`config.mk`:
```
export PLATFORM = ihp-sg13g2
export DESIGN_NAME = vpifo_req_sched_flat
export DESIGN_NICKNAME = d
export VERILOG_FILES = /design/src/rtl/vpifo_req_sched_pkg.sv /design/src/rtl/vpifo_req_sched_if.sv /design/src/rtl/vpifo_req_sched_rr_arbiter.sv /design/src/rtl/vpifo_req_sched.sv /design/src/flat_wrapper.sv
export SDC_FILE = /design/constraint.sdc
export NUM_CORES = 1
export LEC_CHECK = 0
export BUFFER_PORTS_ARGS = -buffer_cell sg13g2_buf_2
export CORE_ASPECT_RATIO = 2
export CORE_UTILIZATION = 35
export DETAILED_ROUTE_END_ITERATION = 8
export PLACE_DENSITY_LB_ADDON = 0.12
export SYNTH_ARGS = -nofsm -noshare
export SYNTH_HDL_FRONTEND = slang
export SYNTH_SLANG_ARGS = --single-unit
```
`constraint.sdc`:
```
create_clock -name clk -period 3.9 [get_ports clk]
set_clock_uncertainty 0.15 [all_clocks]
set_input_delay 0.39 -clock clk [delete_from_list [all_inputs] [get_ports clk]]
set_output_delay 0.39 -clock clk [all_outputs]
set_load 0.05 [all_outputs]
```
`src/rtl/vpifo_req_sched_pkg.sv`:
```
// Shared parameters, op encoding and response-pipe payload for the vPIFO request scheduler.
// The optional VPIFO_SCHED_STATS_EN build uses no extra package content.
package vpifo_req_sched_pkg;

  function automatic int unsigned tree_cap(input int unsigned levels);
    return (32'd1 << (levels + 32'd1)) - 32'd2;
  endfunction

  function automatic int unsigned bits_for(input int unsigned n);
    return (n > 32'd1) ? $clog2(n) : 32'd1;
  endfunction

  localparam int unsigned PTW           = 16;
  localparam int unsigned LEVEL         = 4;
  localparam int unsigned TREE_NUM      = 4;
  localparam int unsigned NREQ          = 4;
  localparam int unsigned POP_GAP       = 2;
  localparam int unsigned POP_LAT       = 2;
  localparam int unsigned CAP           = tree_cap(LEVEL);
  localparam int unsigned TREE_NUM_BITS = bits_for(TREE_NUM);
  localparam int unsigned RID_BITS      = bits_for(NREQ);
  localparam int unsigned OCC_W         = $clog2(CAP + 1);
  localparam int unsigned GAP_W         = bits_for(POP_GAP);

  typedef enum logic {
    OP_PUSH = 1'b0,
    OP_POP  = 1'b1
  } op_e;

  typedef struct packed {
    logic [RID_BITS-1:0]      req_id;
    logic [TREE_NUM_BITS-1:0] tree_id;
  } rsp_t;

endpackage

```
`src/rtl/vpifo_req_sched_if.sv`:
```
// Requester, PIFO-lane and response signals of the vPIFO request scheduler.
// Slave modport is the scheduler; master is the requester/lane environment.
interface vpifo_req_sched_if;
  import vpifo_req_sched_pkg::*;

  logic [NREQ-1:0]                     req_valid;
  logic [NREQ-1:0]                     req_op;
  logic [NREQ-1:0][TREE_NUM_BITS-1:0]  req_tree_id;
  logic [NREQ-1:0][PTW-1:0]            req_data;
  logic [NREQ-1:0]                     req_ready;
  logic                                push;
  logic                                pop;
  logic [TREE_NUM_BITS-1:0]            tree_id;
  logic [PTW-1:0]                      push_data;
  logic                                task_fifo_full;
  logic [PTW-1:0]                      pop_data;
  logic                                rsp_valid;
  logic [RID_BITS-1:0]                 rsp_req_id;
  logic [TREE_NUM_BITS-1:0]            rsp_tree_id;
  logic [PTW-1:0]                      rsp_data;

  modport slave (
    input  req_valid, req_op, req_tree_id, req_data, task_fifo_full, pop_data,
    output req_ready, push, pop, tree_id, push_data,
           rsp_valid, rsp_req_id, rsp_tree_id, rsp_data
  );

  modport master (
    output req_valid, req_op, req_tree_id, req_data, task_fifo_full, pop_data,
    input  req_ready, push, pop, tree_id, push_data,
           rsp_valid, rsp_req_id, rsp_tree_id, rsp_data
  );
endinterface

```
`src/rtl/vpifo_req_sched_rr_arbiter.sv`:
```
// Rotate-priority one-hot arbiter; search starts at ptr, ptr moves past the winner on a grant.
module vpifo_req_sched_rr_arbiter
  import vpifo_req_sched_pkg::*;
(
  input  logic                clk,
  input  logic                rst_n,
  input  logic [NREQ-1:0]     eligible,
  output logic [NREQ-1:0]     grant_c,
  output logic [RID_BITS-1:0] winner_c,
  output logic                any_c
);

  logic [RID_BITS-1:0] ptr;
  logic [RID_BITS-1:0] idx;

  always_comb begin
    grant_c  = '0;
    winner_c = '0;
    any_c    = 1'b0;
    idx      = '0;
    for (int unsigned i = 0; i < NREQ; i++) begin
      idx = RID_BITS'((32'(ptr) + i) % NREQ);
      if (!any_c && eligible[idx]) begin
        any_c         = 1'b1;
        winner_c      = idx;
        grant_c[idx]  = 1'b1;
      end
    end
  end

  always_ff @(posedge clk or negedge rst_n) begin
    if (!rst_n) begin
      ptr <= '0;
    end else if (any_c) begin
      ptr <= (32'(winner_c) == NREQ - 1) ? '0 : winner_c + RID_BITS'(1);
    end
  end

endmodule

```
`src/rtl/vpifo_req_sched.sv`:
```
// Request scheduler for one PIFO lane: RR arbitration, per-tree occupancy, pop spacing, tagged responses.
// Optional VPIFO_SCHED_STATS_EN adds per-requester saturating grant counters (grant_cnt).
module vpifo_req_sched
  import vpifo_req_sched_pkg::*;
(
  input  logic                   clk,
  input  logic                   rst_n,
  vpifo_req_sched_if.slave       bus
`ifdef VPIFO_SCHED_STATS_EN
  ,
  output logic [NREQ-1:0][31:0]  grant_cnt
`endif
);

  logic [OCC_W-1:0]         occ [TREE_NUM];
  logic [GAP_W-1:0]         gap [TREE_NUM];
  logic [NREQ-1:0]          eligible;
  logic [NREQ-1:0]          grant_c;
  logic [RID_BITS-1:0]      winner_c;
  logic                     any_c;
  op_e                      win_op_c;
  logic [TREE_NUM_BITS-1:0] win_tree_c;
  logic [PTW-1:0]           win_data_c;
  logic [RID_BITS-1:0]      issue_rid;
  logic [POP_LAT-1:0]       pipe_vld;
  rsp_t                     pipe_info [POP_LAT];

  // Nothing is granted while held in reset or while the lane backpressures.
  always_comb begin
    eligible = '0;
    for (int unsigned r = 0; r < NREQ; r++) begin
      eligible[r] = bus.req_valid[r] & ~bus.task_fifo_full & rst_n &
                    ((op_e'(bus.req_op[r]) == OP_PUSH)
                      ? (32'(occ[bus.req_tree_id[r]]) < CAP)
                      : ((occ[bus.req_tree_id[r]] != '0) && (gap[bus.req_tree_id[r]] == '0)));
    end
  end

  vpifo_req_sched_rr_arbiter u_arb (
    .clk      (clk),
    .rst_n    (rst_n),
    .eligible (eligible),
    .grant_c  (grant_c),
    .winner_c (winner_c),
    .any_c    (any_c)
  );

  assign bus.req_ready = grant_c;
  assign win_op_c      = op_e'(bus.req_op[winner_c]);
  assign win_tree_c    = bus.req_tree_id[winner_c];
  assign win_data_c    = bus.req_data[winner_c];

  always_ff @(posedge clk or negedge rst_n) begin
    if (!rst_n) begin
      bus.push      <= 1'b0;
      bus.pop       <= 1'b0;
      bus.tree_id   <= '0;
      bus.push_data <= '0;
      issue_rid     <= '0;
    end else begin
      bus.push      <= any_c && (win_op_c == OP_PUSH);
      bus.pop       <= any_c && (win_op_c == OP_POP);
      bus.tree_id   <= any_c ? win_tree_c : '0;
      bus.push_data <= (any_c && (win_op_c == OP_PUSH)) ? win_data_c : '0;
      issue_rid     <= any_c ? winner_c : '0;
    end
  end

  // Occupancy follows handshakes; a pop arms the tree's spacing timer.
  always_ff @(posedge clk or negedge rst_n) begin
    if (!rst_n) begin
      for (int unsigned t = 0; t < TREE_NUM; t++) begin
        occ[t] <= '0;
        gap[t] <= '0;
      end
    end else begin
      for (int unsigned t = 0; t < TREE_NUM; t++) begin
        if (any_c && (32'(win_tree_c) == t)) begin
          occ[t] <= (win_op_c == OP_PUSH) ? occ[t] + OCC_W'(1) : occ[t] - OCC_W'(1);
        end
        if (any_c && (32'(win_tree_c) == t) && (win_op_c == OP_POP)) begin
          gap[t] <= GAP_W'(POP_GAP - 1);
        end else if (gap[t] != '0) begin
          gap[t] <= gap[t] - GAP_W'(1);
        end
      end
    end
  end

  // Tag pipe aligned to the issued pop; reset flushes anything in flight.
  always_ff @(posedge clk or negedge rst_n) begin
    if (!rst_n) begin
      pipe_vld <= '0;
      for (int unsigned i = 0; i < POP_LAT; i++) begin
        pipe_info[i] <= '0;
      end
    end else begin
      pipe_vld[0]  <= bus.pop;
      pipe_info[0] <= bus.pop ? rsp_t'{req_id: issue_rid, tree_id: bus.tree_id} : '0;
      for (int unsigned i = 1; i < POP_LAT; i++) begin
        pipe_vld[i]  <= pipe_vld[i-1];
        pipe_info[i] <= pipe_info[i-1];
      end
    end
  end

  assign bus.rsp_valid   = pipe_vld[POP_LAT-1];
  assign bus.rsp_req_id  = pipe_info[POP_LAT-1].req_id;
  assign bus.rsp_tree_id = pipe_info[POP_LAT-1].tree_id;
  // Lane data arrives in the response cycle itself, so it is passed straight through.
  assign bus.rsp_data    = pipe_vld[POP_LAT-1] ? bus.pop_data : '0;

`ifdef VPIFO_SCHED_STATS_EN
  always_ff @(posedge clk or negedge rst_n) begin
    if (!rst_n) begin
      grant_cnt <= '0;
    end else begin
      for (int unsigned r = 0; r < NREQ; r++) begin
        if (grant_c[r] && (grant_cnt[r] != '1)) begin
          grant_cnt[r] <= grant_cnt[r] + 32'd1;
        end
      end
    end
  end
`else
  // Statistics build option disabled: no grant counters.
`endif

endmodule

```
`src/flat_wrapper.sv`:
```
// flat-port wrapper written by rule: the top's interface ports become plain ports
module vpifo_req_sched_flat import vpifo_req_sched_pkg::*;
  (clk, rst_n, bus_req_valid, bus_req_op, bus_req_tree_id, bus_req_data, bus_task_fifo_full, bus_pop_data, bus_req_ready, bus_push, bus_pop, bus_tree_id, bus_push_data, bus_rsp_valid, bus_rsp_req_id, bus_rsp_tree_id, bus_rsp_data);
  vpifo_req_sched_if bus_i ();
  input  logic clk;
  input  logic rst_n;
  input wire logic [$bits(bus_i.req_valid)-1:0] bus_req_valid;
  input wire logic [$bits(bus_i.req_op)-1:0] bus_req_op;
  input wire logic [$bits(bus_i.req_tree_id)-1:0] bus_req_tree_id;
  input wire logic [$bits(bus_i.req_data)-1:0] bus_req_data;
  input wire logic [$bits(bus_i.task_fifo_full)-1:0] bus_task_fifo_full;
  input wire logic [$bits(bus_i.pop_data)-1:0] bus_pop_data;
  output wire logic [$bits(bus_i.req_ready)-1:0] bus_req_ready;
  output wire logic [$bits(bus_i.push)-1:0] bus_push;
  output wire logic [$bits(bus_i.pop)-1:0] bus_pop;
  output wire logic [$bits(bus_i.tree_id)-1:0] bus_tree_id;
  output wire logic [$bits(bus_i.push_data)-1:0] bus_push_data;
  output wire logic [$bits(bus_i.rsp_valid)-1:0] bus_rsp_valid;
  output wire logic [$bits(bus_i.rsp_req_id)-1:0] bus_rsp_req_id;
  output wire logic [$bits(bus_i.rsp_tree_id)-1:0] bus_rsp_tree_id;
  output wire logic [$bits(bus_i.rsp_data)-1:0] bus_rsp_data;
  assign bus_i.req_valid = bus_req_valid;
  assign bus_i.req_op = bus_req_op;
  assign bus_i.req_tree_id = bus_req_tree_id;
  assign bus_i.req_data = bus_req_data;
  assign bus_i.task_fifo_full = bus_task_fifo_full;
  assign bus_i.pop_data = bus_pop_data;
  assign bus_req_ready = bus_i.req_ready;
  assign bus_push = bus_i.push;
  assign bus_pop = bus_i.pop;
  assign bus_tree_id = bus_i.tree_id;
  assign bus_push_data = bus_i.push_data;
  assign bus_rsp_valid = bus_i.rsp_valid;
  assign bus_rsp_req_id = bus_i.rsp_req_id;
  assign bus_rsp_tree_id = bus_i.rsp_tree_id;
  assign bus_rsp_data = bus_i.rsp_data;
  vpifo_req_sched u_core (.clk(clk), .rst_n(rst_n), .bus(bus_i));
endmodule
```
* Yosys cells after proc, flatten, opt, wreduce, memory -nomap -nowiden
Index checks and enable logic that the tools add are counted.
** Storage, ports and cells
- Bits in registers :: 58
** Operators by class
- Reduce and logical (&&, ||, !) cells :: 29
- $add $sub $neg :: 16
- Muxes and demuxes :: 80
- $lt $le $gt $ge :: 17
- Equal/unequal tests :: 4
- Bitwise gates (word level) :: 25
** Operator list (number)
- two-way mux 5 bit :: 12
- two-way mux 16 bit :: 3
- binary-select mux 5 bit (select 2 bit) :: 4
- two-way mux 1 bit :: 33
- binary-select mux 16 bit (select 2 bit) :: 1
- logical AND 1 bit :: 21
- adder 5 x 1 -> 5 bit (second input constant) :: 4
- < comparator 5 bit (second input constant) :: 4
- two-way mux 4 bit :: 5
- nonzero test 5 bit :: 4
- subtractor 5 x 1 -> 5 bit (second input constant) :: 4
- binary-select mux 1 bit (select 2 bit) :: 9
- two-way mux 2 bit :: 8
- < comparator 2 x 3 -> 1 bit (second input constant) :: 5
- bitwise AND 1 bit :: 12
- >= comparator 3 bit (second input constant) :: 4
- NOT 2 -> 3 bit :: 4
- OR 4 bit :: 3
- demux 1 bit (select 2 bit) :: 4
- >= comparator 2 x 1 -> 1 bit (second input constant) :: 4
- equality test 2 bit (second input constant) :: 3
- NOT 1 bit :: 6
- adder 2 x 1 -> 2 bit (second input constant) :: 2
- adder 2 bit (second input constant) :: 2
- other kinds (5) :: 10

* Logic depth before layout (Yosys ltp)
- Word-level depth :: 26
- Mapped depth :: 15
- Mapped depth without buffers :: 10

* Modules after synthesis
Synthesis repeated with hierarchy kept, for this count alone.
** Second synthesis, totals
- Cells, all modules :: 346
- Area total of the unflattened synthesis :: 7058.0 um2
** By module, submodules not included
- vpifo_req_sched :: times used 1, cells an instance 301, area each 6510.1 um2, seq. area each 2743.4 um2
- vpifo_req_sched_rr_arbiter :: times used 1, cells an instance 45, area each 547.9 um2, seq. area each 98.0 um2

* Worst setup path after synthesis
OpenSTA, ideal clock, no wires.
- Path type :: input to output
- Start :: input bus_req_tree_id[0]
- End :: output bus_req_ready[3]
- Slack :: 1.337 ns
- Arrival :: 2.023 ns
- Buffers on the path :: 5
- Stages :: 12
- Cells stage by stage :: buf_8 > mux4_1 > nor4_2 > a221oi_1 > buf_2 > and2_1 > or2_1 > a221oi_1 > buf_2 > buf_8 > buf_1 > and2_1
** Between the ends
- Longest elaborated chain between the ends :: 20
** RTL lines
- start: declaration :: RTL line flat_wrapper.sv:9 : input wire logic [$bits(bus_i.req_tree_id)-1:0] bus_req_tree_id;
- NOT 2 -> 3 bit (not written as such) * :: RTL line vpifo_req_sched.sv:34, vpifo_req_sched.sv:35
- branches (longest 5 deep; another with < comparator 5 bit)
- two-way mux 1 bit * :: RTL line vpifo_req_sched.sv:34 : ? (32'(occ[bus.req_tree_id[r]]) < CAP)
- bitwise AND 1 bit * :: RTL line vpifo_req_sched.sv:32 : eligible[r] = bus.req_valid[r] & ~bus.task_fifo_full & rst_n &
- binary-select mux 1 bit (select 2 bit) :: RTL line vpifo_req_sched_rr_arbiter.sv:23 : if (!any_c && eligible[idx]) begin
- two-way mux 1 bit (not written as such) :: RTL line vpifo_req_sched_rr_arbiter.sv:23
- two-way mux 1 bit :: RTL line vpifo_req_sched_rr_arbiter.sv:23
- zero test 1 bit :: RTL line vpifo_req_sched_rr_arbiter.sv:23
- logical AND 1 bit :: RTL line vpifo_req_sched_rr_arbiter.sv:23
- two-way mux 1 bit :: RTL line vpifo_req_sched_rr_arbiter.sv:23
- zero test 1 bit :: RTL line vpifo_req_sched_rr_arbiter.sv:23
- logical AND 1 bit :: RTL line vpifo_req_sched_rr_arbiter.sv:23
- two-way mux 1 bit :: RTL line vpifo_req_sched_rr_arbiter.sv:23
- zero test 1 bit :: RTL line vpifo_req_sched_rr_arbiter.sv:23
- logical AND 1 bit :: RTL line vpifo_req_sched_rr_arbiter.sv:23
- two-way mux 4 bit * :: RTL line vpifo_req_sched_rr_arbiter.sv:23
- end: declaration :: RTL line flat_wrapper.sv:13 : output wire logic [$bits(bus_i.req_ready)-1:0] bus_req_ready;
Mark *: on every way between the ends. The select of a mux whose other input is x is not followed.

* Worst setup path in the final report
Ends and elaborated chain as after synthesis.

==> reports/qor.yml <==
status: "complete, but fails checks"
violations: "fanout limit"
worstPathCellList: "buf_2 -> mux4_1 -> nor4_2 -> a221oi_1 -> and2_1 -> a221oi_1 -> buf_1 -> buf_1 -> and2_1 -> buf_2"
vias: 3207
nNetsFinal: 592
synth_area_um2: 7240
finalNonFillerCells: 497
cp.required_ns: 3.36
grt_usage: 0.0727
critPathMaxFanout: 8
cts_buffers: 17
arrival_ns: 2.59
startpoint: "bus_req_tree_id[0]"
max_freq_mhz: 320
cts_hold_buffers: 0
fin_util: 0.438
ir_worst_vdd_v: 0.00199
cts_tree: "done"
gp_congestion: 0.461
synth_top_area_frac: 0.392
tightestPinTransition_ns: 0.632
end_kind: "output port"
finalSetupViolCount: 0
place_inst: 474
cp_top_family: "buffers and inverters"
hold_slack_ns: 0.0398
pin_count: 144
startpoint_type: "primary input"
cpPeakStageDelay_ns: 0.38
rr_startpoint: "u_core.occ[6]"
cp_slowest_cell: "a221oi_1"
antenna_left: 0
r2r-end: "u_core.bus.push_data[13]"
synth-seq-cells: 58
ys_seq_area_frac: 0.392
clk_latency_ns: 0.29
maxCapViolations: 0
grt_first_pass_wirelength_mm: 25.2
clk_pin_slew_ns: 0.03
hold_viol: 0
num_antenna_cells: 0
synth_fp_nets: 443
hold_class: "reg -> reg"
r2r_setup_slack_ns: 0.95
power_density_nw_per_um2: 308
routedWlPerCell_um: 35.6
cts_setup_buffers: 0
vias_per_cell: 6.45
setup_ws_ns: 0.774
first_global_vias: 3175
die_area_um2: 32600
syn_inst: 344
yosysUniqueCellTypes: 36
antenna_found_initial: 0
drc: 0
cts_max_path_buffers: 2
relSlewSlack: 0.748
first_iter_violations: 284
ys_warn_count: 1
slew_violations: 0
die_h_um: 238
fp.dieW_um: 137
floorplan.initialDensity: 0.357
routed_wirelength_mm: 17.7
rsz0062_at_grt: "no"
dr.pass1.iters: 5
setup_tns_ns: 0
cts_resized: 0
synthTopCellsByArea: "dfrbpq_1 39%, mux4_1 24%, and2_1 6.0%"
drv_fanout: 1
path_buf_inv: 4
period_share: 0.802
grt_overflow: 0
grt_max_degree: 17
cp.depth: 10
htreeDepth: 4
cts_root_buffer: "buf_8"
p_leak_nw: 776
rr_worst_depth: 11
crit_type: "in -> out"
fillers: 1206
yosysTopAreaCell: "dfrbpq_1"
dp_hpwl_mm: 14.9
rows: 53
fp.coreArea_um2: 20300
cts.sinks: 58
crit_path_end: "bus_req_ready[3]"
area_growth_pct: 22.6
min_period_ns: 3.13
io_buffers: 143
post-place-ws_ns: 0.612
drive_gt1_frac: 0.352
syn_avg_cell_area_um2: 21.1
nWellTaps: 0
## Yosys cell counts
cell type	n
or3_1	2
and3_1	3
or2_1	1
buf_8	10
nand3_1	7
and2_1	48
buf_4	18
inv_1	13
nand2_2	1
a21oi_1	4
nand2b_1	3
nand3b_1	8
inv_4	1
buf_1	8
nor4_2	1
nor3_2	2
xnor2_1	14
and3_2	1
nand4_1	6
nor4_1	5
nor2b_1	1
a21o_1	3
mux4_1	45
xor2_1	10
o21ai_1	13
nor2_1	12
or4_1	2
a221oi_1	4
dfrbpq_1	58
a21oi_2	6
nand2_1	9
buf_16	1
nor2_2	3
nor3_1	8
a22oi_1	4
buf_2	9
## where the power goes
group          total, W  internal [W]  switching (W)
Combinational  0.000735      0.000353       0.000382
Clock          0.000844      0.000617       0.000226
Sequential      0.00116       0.00102       0.000138
## worst reg2reg max path: stages, from the launching register on
cell and delay (ns):
dfrbpq_1 0.24, buf_1 0.16, mux4_1 0.22, and3_1 0.13, a221oi_1 0.20, and2_1 0.15, a221oi_1 0.38, buf_1 0.27
buf_1 0.25, buf_1 0.31, mux4_1 0.30, and2_1 0.08
## sequential cells by signal (all words and copies together) (netlist names)
signal and cells:
u_core.gap 4, u_core.u_arb.ptr 2, u_core.bus.tree_id 2, u_core.pipe_vld 2, u_core.bus.rsp_tree_id 2, u_core.bus.push 1, u_core.occ 20, u_core.bus.push_data 16
u_core.pipe_info 4, u_core.issue_rid 2, u_core.bus.pop 1, u_core.bus.rsp_req_id 2
## cells in the final DEF, fill, tap and decap left out, types with 5 or more instances in the layout
cell type / count
a21oi_2: 6
nor4_1: 5
xor2_1: 10
nand4_1: 6
xnor2_1: 14
buf_2: 143
and2_1: 48
dfrbpq_1: 58
nor3_1: 8
buf_1: 33
buf_16: 16
mux4_1: 45
nor2_1: 12
nand2_1: 9
inv_1: 19
o21ai_1: 13
nand3_1: 7
nand3b_1: 8
## routing by layer
metal,track usage,wire (µm),up-vias
Metal4,0.00353,916,5
Metal1,-,-,1625
Metal5,0,57,-
Metal3,0.0945,6880,114
Metal2,0.202,9830,1463
## stage by stage
stage	area, µm²	power [W]
5_1_grt	8880	0.00285
4_1_cts	8880	0.00275
2_1_floorplan	7240	0.00176
6_report	8880	0.00274
3_3_place_gp	8100	0.00190
3_5_place_dp	8100	0.00190
## worst min path at each step
stage                             start                   endpoint  slack [ns]  cells past startpoint
finish              u_core.pipe_info[5]  u_core.bus.rsp_tree_id[1]        0.04                      0
detailed placement  u_core.pipe_info[6]   u_core.bus.rsp_req_id[0]        0.03                      0
global placement    u_core.pipe_info[4]  u_core.bus.rsp_tree_id[0]        0.04                      0
global route        u_core.pipe_info[4]  u_core.bus.rsp_tree_id[0]        0.04                      0
CTS                 u_core.pipe_info[5]  u_core.bus.rsp_tree_id[1]        0.04                      0
floorplan           u_core.pipe_info[6]   u_core.bus.rsp_req_id[0]        0.03                      0
## cell type report
class                   instances  area, µm²  share of cell area
clock buffers                  17        749              0.0844
clock inverters                 6       32.7             0.00368
inverters                      14       81.6             0.00919
multi-input cells             226       3640               0.410
flip-flops and latches         58       2840               0.320
repair buffers                176       1540               0.173
## logic make-up (layout without fill, tap and decap cells)
kind of cell    after synthesis  after routing  synth area share
simple gates                123            123             0.165
xor+xnor                     24             24            0.0481
mux                          45             45             0.237
flops                        58             58             0.392
compound gates               34             34            0.0526
buf+inv                      60            213             0.105
Note: power is estimated with default switching activity, not from simulation.
